## src/rtl/byte_avg_sequencer.sv

```systemverilog
// Byte averaging sequencer: captures a word, streams its bytes LSB-first under
// a valid/ready handshake, accumulates their sum and reports the truncated average.
module byte_avg_sequencer #(
  parameter int NBYTES = 8,
  parameter int BW     = 8
) (
  input  logic                           clk,
  input  logic                           rst,
  input  logic                           start,
  input  logic                           abort,
  input  logic [NBYTES*BW-1:0]           data_stream,
  input  logic                           byte_ready,
  output logic                           byte_valid,
  output logic [BW-1:0]                  q,
  output logic [7:0]                     count,
  output logic                           busy,
  output logic [BW+$clog2(NBYTES)-1:0]   sum,
  output logic [BW-1:0]                  avg,
  output logic                           done
);

  localparam int LG = $clog2(NBYTES);
  localparam int SW = BW + LG;

  typedef enum logic [1:0] {
    S_IDLE,
    S_SHIFT,
    S_DONE
  } state_t;

  state_t                r_state;
  state_t                w_state_next;
  logic [NBYTES*BW-1:0]  r_data;
  logic [7:0]            r_count;
  logic [SW-1:0]         r_sum;
  logic [BW-1:0]         r_avg;

  logic [BW-1:0]         w_bytes [NBYTES];
  logic [BW-1:0]         w_byte;
  logic                  w_xfer;
  logic                  w_last;
  logic [SW-1:0]         w_sum_add;

  genvar gi;
  generate
    for (gi = 0; gi < NBYTES; gi++) begin : g_byte
      assign w_bytes[gi] = r_data[gi*BW +: BW];
    end
  endgenerate

  assign w_byte    = w_bytes[r_count[LG-1:0]];
  // abort beats a coincident handshake, so the byte is never counted
  assign w_xfer    = (r_state == S_SHIFT) && byte_ready && !abort;
  assign w_last    = (r_count == 8'(NBYTES - 1));
  assign w_sum_add = r_sum + SW'(w_byte);

  always_ff @(posedge clk) begin
    if (rst) begin
      r_state <= S_IDLE;
    end else begin
      r_state <= w_state_next;
    end
  end

  always_comb begin
    w_state_next = r_state;
    case (r_state)
      S_IDLE: begin
        if (start) w_state_next = S_SHIFT;
      end
      S_SHIFT: begin
        if (abort) begin
          w_state_next = S_IDLE;
        end else if (w_xfer && w_last) begin
          w_state_next = S_DONE;
        end
      end
      S_DONE: begin
        w_state_next = S_IDLE;
      end
      default: begin
        w_state_next = S_IDLE;
      end
    endcase
  end

  always_ff @(posedge clk) begin
    if (rst) begin
      r_data  <= '0;
      r_count <= '0;
      r_sum   <= '0;
      r_avg   <= '0;
    end else if (r_state == S_IDLE && start) begin
      r_data  <= data_stream;
      r_count <= '0;
      r_sum   <= '0;
    end else if (w_xfer) begin
      r_sum   <= w_sum_add;
      r_count <= r_count + 8'd1;
      if (w_last) r_avg <= w_sum_add[SW-1:LG];
    end
  end

  // Outputs decode from state and count only; byte_ready never reaches byte_valid.
  assign byte_valid = (r_state == S_SHIFT);
  assign q          = byte_valid ? w_byte : '0;
  assign busy       = (r_state != S_IDLE);
  assign done       = (r_state == S_DONE);
  assign count      = r_count;
  assign sum        = r_sum;
  assign avg        = r_avg;

endmodule

```

## config.mk

```make
export PLATFORM = asap7
export DESIGN_NAME = byte_avg_sequencer
export DESIGN_NICKNAME = d
export VERILOG_FILES = /design/src/rtl/byte_avg_sequencer.sv
export SDC_FILE = /design/constraint.sdc
export NUM_CORES = 1
export LEC_CHECK = 0
export BUFFER_PORTS_ARGS = -buffer_cell BUFx2_ASAP7_75t_R
export CAP_MARGIN = 10
export CELL_PAD_IN_SITES_DETAIL_PLACEMENT = 1
export CELL_PAD_IN_SITES_GLOBAL_PLACEMENT = 1
export CORE_MARGIN = 1
export CORE_UTILIZATION = 49
export CORNER = WC
export CTS_BUF_LIST = BUFx8_ASAP7_75t_R
export DETAILED_ROUTE_END_ITERATION = 8
export PLACE_DENSITY_LB_ADDON = 0.1
export SYNTH_ARGS = -nofsm -noshare
export SYNTH_HDL_FRONTEND = slang
export SYNTH_SLANG_ARGS = --single-unit
```

## constraint.sdc

```tcl
# times in ps, capacitances in fF
create_clock -name clk -period 1030 [get_ports clk]
set_input_delay 206 -clock clk [delete_from_list [all_inputs] [get_ports clk]]
set_output_delay 206 -clock clk [all_outputs]
set_load 0.5 [all_outputs]
```

==> results of run 1 <==
==> stage by stage <==
stage / instance area, um2 / power (W)
3_3_place_gp: 78.9 / 0.000128
3_5_place_dp: 78.9 / 0.000128
2_1_floorplan: 77.1 / 0.000126
6_report: 81.1 / 0.000183
5_1_grt: 81.1 / 0.000188
4_1_cts: 81.1 / 0.000184
==> kinds of logic (layout without fill, tap and decap cells) <==
logic type                 count (synthesis)  count (layout)  synth area share
xor gates and xnor gates                  15              15            0.0314
buffers and inverters                    169             184             0.153
DFF                                       93              93             0.352
and+or+nand+nor                          211             211             0.246
AOI/OAI and AO/OA                        136             136             0.210
adders and majority gates                  4               4           0.00775
==> routing by layer <==
layer | up-vias | global-route usage
M1 | 2082 | -
M2 | 2860 | 0.203
M3 | 243 | 0.200
M4 | 77 | 0.0319
M5 | 0 | 0.0307
M6 | 0 | 0
M7 | - | 0
==> how the worst max path moves through the flow <==
stage	from	end	cells past startpoint
after global routing	count[0]	sum[8]	13
after CTS	count[0]	avg[5]	13
after floorplan	count[0]	avg[3]	16
after global placement	count[0]	sum[8]	13
final	count[0]	sum[8]	13
after detailed placement	count[0]	sum[8]	13
==> sequential cells by signal, indices dropped and copies added, names as in the netlist <==
name / cells
avg: 8
count: 8
r_data: 64
r_state: 2
sum: 11
==> critical path, cell delays in order, from the launching register on <==
cell      delay [ps]
DFFHQNx2         171
BUFx2            121
NAND2x1           25
OA211x2           61
OR3x1             53
AND3x1            38
INVx1             22
FAx1              43
OR3x1             57
OAI21x1           28
NOR2x1            36
AOI21x1           48
OR3x1             45
AND3x1            39
==> final cells by class <==
class	instances	area [um2]	share of cell area
multi-input cells	366	38.1	0.470
repair buffers	113	8.31	0.102
flip-flops and latches	93	27.1	0.335
clock inverters	5	0.437	0.00539
inverters	56	2.62	0.0324
well taps	92	2.68	0.0331
clock buffers	10	1.75	0.0216
==> power by group through the flow <==
| stage | logic, W | clock network (W) | registers, W |
|---|---|---|---|
| 6_report | 0.0000307 | 0.0000579 | 0.0000943 |
| 4_1_cts | 0.0000309 | 0.0000587 | 0.0000944 |
| 3_3_place_gp | 0.0000304 | 0 | 0.0000972 |
| 2_1_floorplan | 0.0000299 | 0 | 0.0000963 |
| 5_1_grt | 0.0000325 | 0.0000612 | 0.0000946 |
| 3_5_place_dp | 0.0000308 | 0 | 0.0000972 |
==> cells in the final DEF (no fill, tap or decap), types with 2 or more instances in the layout <==
cell	Yosys	layout
AND2x2	15	15
AND3x1	20	20
AND4x1	2	2
AND5x1	4	4
AO21x1	10	10
AO33x2	6	6
AOI21x1	5	5
BUFx2	102	112
BUFx8	0	10
DFFHQNx1	93	92
INVx1	52	51
INVx2	2	4
INVx3	1	3
INVx6	0	2
MAJx2	3	3
NAND2x1	101	101
NOR2x1	11	11
OA211x2	92	92
OA21x2	8	8
OAI21x1	7	7
OR2x2	8	8
OR3x1	41	41
OR3x2	2	2
OR4x1	4	4
XNOR2x2	12	12
XOR2x2	2	2
==> flow_summary.json, run 1 <==
{
  "layout.core_utilization": 0.523,
  "startpoint_type": "flop",
  "hold_depth": 1,
  "post-synth-top-count-cell": "BUFx2",
  "dp_cells": 720,
  "mean_number_of_vias_per_cell": 7.16,
  "number_of_clock_sinks": 93,
  "p_leak_nw": 1020,
  "report.final.setup_viol": 0,
  "postCtsSetupBuffers": 0,
  "syn-instance-count": 628,
  "regToRegEndpoint": "sum[8]",
  "postSynthAreaPerCell_um2": 0.123,
  "start_of_the_worst_register_to_register_path": "count[0]",
  "post-route-min-period_ps": 820,
  "synthDominantCellAreaShare": 0.352,
  "grt_setup_unrepaired": "false",
  "cts_resized": 0,
  "dp_worst_setup_slack_ps": 213,
  "drv.max_cap_violation_count": 0,
  "die-area_um2": 211,
  "grt_util_all_layers": 0.0962,
  "io_pins": 107,
  "wl_per_cell_um": 2.22,
  "finalWirelength_um": 1630,
  "ys_types": 41,
  "dp_hpwl_um": 1260,
  "drt.antenna.violating_nets": 0,
  "power.share.combinational": 0.168,
  "min-delay-path-class": "reg2reg",
  "ys_dominant_reg_cell": "DFFHQNx1",
  "synth_async_reset_ratio": 0,
  "coreArea_um2": 155,
  "clock-skew-final_ps": 5.41,
  "ctsRootBufferMaster": "BUFx8",
  "post-route-drc-count": 0,
  "crit_path_setup_slack_layout_ps": 210,
  "p_int_w": 0.000134,
  "post_route_cells_drive_above_1_share": 0.451,
  "worstSetupEndpointType": "flop",
  "reg2reg_slack_ps": 210,
  "initial_core_util": 0.498,
  "htree_levels": 3,
  "antenna_cells": 0,
  "globalplace.congestion": 0.566,
  "cts.hold.buffers_added": 0,
  "route.vias.total": 5262,
  "fin_hold_ws_ps": 87.8,
  "clockPowerShare": 0.316,
  "grt_first_pass_wirelength_um": 2560,
  "sequentialPowerShare": 0.516,
  "synth_warnings": 1,
  "clk-insertion-delay-late_ps": 79,
  "clock_buffer_depth": 2,
  "report.final.slew_viol_count": 0,
  "cts_tree": "built",
  "worst_slew_margin_rel": 0.285,
  "design.final.nets": 709,
  "number_of_cell_instances_on_the_worst_register_to_register_path": 13,
  "routed.top_layer": "M5",
  "critPathKind": "reg2reg",
  "wl_m3_um": 819,
  "worst_slew_pin_slew_ps": 229,
  "filler_cell_count": 1136,
  "synth_sequential_area_ratio": 0.352,
  "routed-wl-m4_um": 126,
  "ys_seq_elements": 93,
  "drt-m2-wl_um": 623,
  "initialDrtViolationCount": 164,
  "path_max_fanout": 24,
  "final_cycle_utilization_of_the_critical_path": 0.796,
  "p_sw_frac": 0.262,
  "syn_area_um2": 77.1,
  "firstDrtPassIters": 4,
  "area_growth_pct": 5.18,
  "port_buffers": 106,
  "global_route.overflow_total": 0,
  "fin_setup_tns_ps": 0,
  "fmax_mhz": 1220,
  "hold_path_end": "sum[9]",
  "powerDensity_nw_per_um2": 2260,
  "power.net_switching_w": 0.0000479,
  "cp.required_ps": 1088,
  "fin_cells": 735,
  "die_w_um": 14.5,
  "die_h_um": 14.5,
  "number_of_buffers_created_by_cts": 9,
  "core.rowCount": 46,
  "synth_top_cell_by_area": "DFFHQNx1",
  "clock_pin_slew_reported_for_the_worst_setup_and_hold_paths_after_clock_tree_synthesis_ps": 26,
  "hold_sp": "sum[9]",
  "syn_nets": 698,
  "final-hold-violation-count": 0,
  "ys_top_cells_by_area": "DFFHQNx1 35%, OA211x2 14%, NAND2x1 11%, BUFx2 9.6%, OR3x1 4.7%",
  "grt_max_degree": 50,
  "status": "complete, no violations",
  "grt_pass1_vias": 5275,
  "worstPathArrival_ps": 878,
  "vdd.ir_drop.worst_v": 0.00101,
  "synth_common_cells": "102 x BUFx2, 101 x NAND2x1, 93 x DFFHQNx1, 92 x OA211x2, 52 x INVx1"
}
Power figures use the tool's default switching activity.
==> run 2: changes to the inputs <==
- ABC_AREA: not set -> 1
- CORE_UTILIZATION: 49 -> 46
- clock period: 1030 -> 820 ps (I/O delays scaled with it)
==> flow_summary.json, run 2 <==
{
  "core.rowCount": 49,
  "dp_cells": 829,
  "cts_tree": "built",
  "syn-instance-count": 687,
  "synth_top_cell_by_area": "DFFHQNx1",
  "cp.required_ps": 656,
  "final_cycle_utilization_of_the_critical_path": 0.842,
  "worstPathArrival_ps": 526,
  "most-common-layout-cells": "110 x BUFx2, 92 x INVx1, 91 x DFFHQNx1",
  "initial_core_util": 0.468,
  "post-route-min-period_ps": 690,
  "ys_top_cells_by_area": "DFFHQNx1 33%, OA21x2 11%, NAND2x1 9.1%, AOI21x1 8.3%, OAI21x1 6.6%",
  "vdd.ir_drop.worst_v": 0.000855,
  "crit_path_cell_trace": "BUFx6f > NAND2x1 > AOI21x1 > OAI21x1 > INVx1 > OA21x2 > BUFx2",
  "path_max_fanout": 33,
  "cts_resized": 0,
  "firstDrtPassIters": 3,
  "drt-m2-wl_um": 761,
  "fin_setup_tns_ps": 0,
  "htree_levels": 3,
  "wl_per_cell_um": 2.09,
  "finalWirelength_um": 1770,
  "filler_cell_count": 1299,
  "final-hold-violation-count": 0,
  "grt_util_all_layers": 0.0927,
  "cp_top_family": "flip-flops",
  "drv.max_cap_violation_count": 0,
  "ctsRootBufferMaster": "BUFx8",
  "report.final.setup_viol": 0,
  "worst_slew_margin_rel": 0.153,
  "min-delay-path-class": "reg2reg",
  "status": "complete, no violations",
  "number_of_clock_sinks": 93,
  "initialDrtViolationCount": 98,
  "clk-insertion-delay-late_ps": 78,
  "layout.core_utilization": 0.507,
  "p_leak_nw": 1100,
  "p_total_w": 0.000233,
  "globalplace.congestion": 0.555,
  "global_route.overflow_total": 0,
  "startpoint_type": "flop",
  "worst_slew_pin_slew_ps": 271,
  "dp_hpwl_um": 1350,
  "fin_cells": 845,
  "syn_area_um2": 82.6,
  "synth_common_cells": "93 x DFFHQNx1, 92 x INVx1, 87 x OA21x2, 86 x NAND2x1, 59 x AOI21x1",
  "cpMaxStageDelayCell": "DFFHQNx3",
  "routed-wl-m4_um": 115,
  "powerDensity_nw_per_um2": 2610,
  "final_common_cell": "BUFx2",
  "port_buffers": 106,
  "grt_max_degree": 66,
  "coreArea_um2": 176,
  "ys_dominant_reg_cell": "DFFHQNx1",
  "antenna_cells": 0,
  "synthDominantCellAreaShare": 0.328,
  "route.vias.total": 5641,
  "post_route_cells_drive_above_1_share": 0.365,
  "wl_m3_um": 824,
  "clock-skew-final_ps": 4.20,
  "design.final.nets": 812,
  "ys_seq_elements": 93,
  "synth_async_reset_ratio": 0,
  "critPathKind": "reg2out",
  "fmax_mhz": 1450,
  "report.final.slew_viol_count": 0,
  "number_of_flip_flops_under_the_largest_register_name": 64,
  "area_growth_pct": 8.26,
  "ys_types": 30,
  "mean_number_of_vias_per_cell": 6.68,
  "grt_setup_unrepaired": "false",
  "synth_warnings": 1,
  "die_h_um": 15.4,
  "number_of_buffers_created_by_cts": 9,
  "postSynthAreaPerCell_um2": 0.120,
  "syn_nets": 757,
  "post-synth-top-count-cell": "DFFHQNx1",
  "cts.hold.buffers_added": 0,
  "worstSetupEndpointType": "output port",
  "io_pins": 107,
  "drt.antenna.violating_nets": 0,
  "grt_first_pass_wirelength_um": 2840,
  "post-route-drc-count": 0,
  "die-area_um2": 237,
  "regMostFlops": "r_data",
  "path_buf_inv": 3,
  "critical-path-max-stage-delay_ps": 157,
  "clock_pin_slew_reported_for_the_worst_setup_and_hold_paths_after_clock_tree_synthesis_ps": 26,
  "clock_buffer_depth": 2,
  "postCtsSetupBuffers": 0,
  "synth_sequential_area_ratio": 0.328,
  "grt_pass1_vias": 5675,
  "die_w_um": 15.4
}
==> run 2: cell families after synthesis <==
kind of cell    Yosys count  synth area share
buf+inv                 168             0.135
compound gates          242             0.319
simple gates            176             0.201
flops                    93             0.328
fa+ha+maj                 1           0.00247
xor+xnor                  7            0.0141
==> run 2: layer usage <==
layer,share of wire,global-route usage,vias up
M6,0,0,0
M7,0,0,-
M2,0.43,0.215,3060
M3,0.47,0.180,216
M5,0.038,0.0313,0
M1,-,-,2296
M4,0.065,0.0261,69
==> run 2: area by class of cell <==
cell class                      count  area [um2]  area share
Multi-Input combinational cell    426        44.3       0.495
Timing Repair Buffer              113        8.40      0.0939
Inverter                           99        4.59      0.0514
Clock buffer                       10        1.75      0.0196
Tap cell                           98        2.86      0.0320
Clock inverter                      6       0.365     0.00408
Sequential cell                    93        27.2       0.304
==> run 2: final timing paths <==
kind	cells past startpoint	slack (ps)	endpoint	startpoint
setup / recovery	7	130	q[5]	count[0]
hold reg to reg	2	98	avg[0]	avg[0]
setup reg to reg	11	173	count[7]	count[0]
hold / removal	2	98	avg[0]	avg[0]
==> run 2: tightest hold or removal path, cell delays in order (launching register included) <==
cell and delay [ps]:
DFFHQNx1 77, AO21x1 32, AOI21x1 11
==> run 2: stage by stage <==
stage / hold WS, ps / worst slack (ps) / area (um2)
finish: 97.9 / 130 / 89.4
detailed placement: 97.7 / 176 / 87.3
global placement: 97.6 / 188 / 87.3
floorplan: 95.2 / 265 / 82.6
CTS: 98.6 / 129 / 89.4
global route: 103 / 109 / 89.4
==> run 2: report_power, final <==
part	total [W]	switching [W]	internal [W]	leakage, nW
Sequential	0.000118	0.00000425	0.000114	255
Clock	0.0000705	0.0000364	0.0000341	37.6
Combinational	0.0000445	0.0000222	0.0000215	810
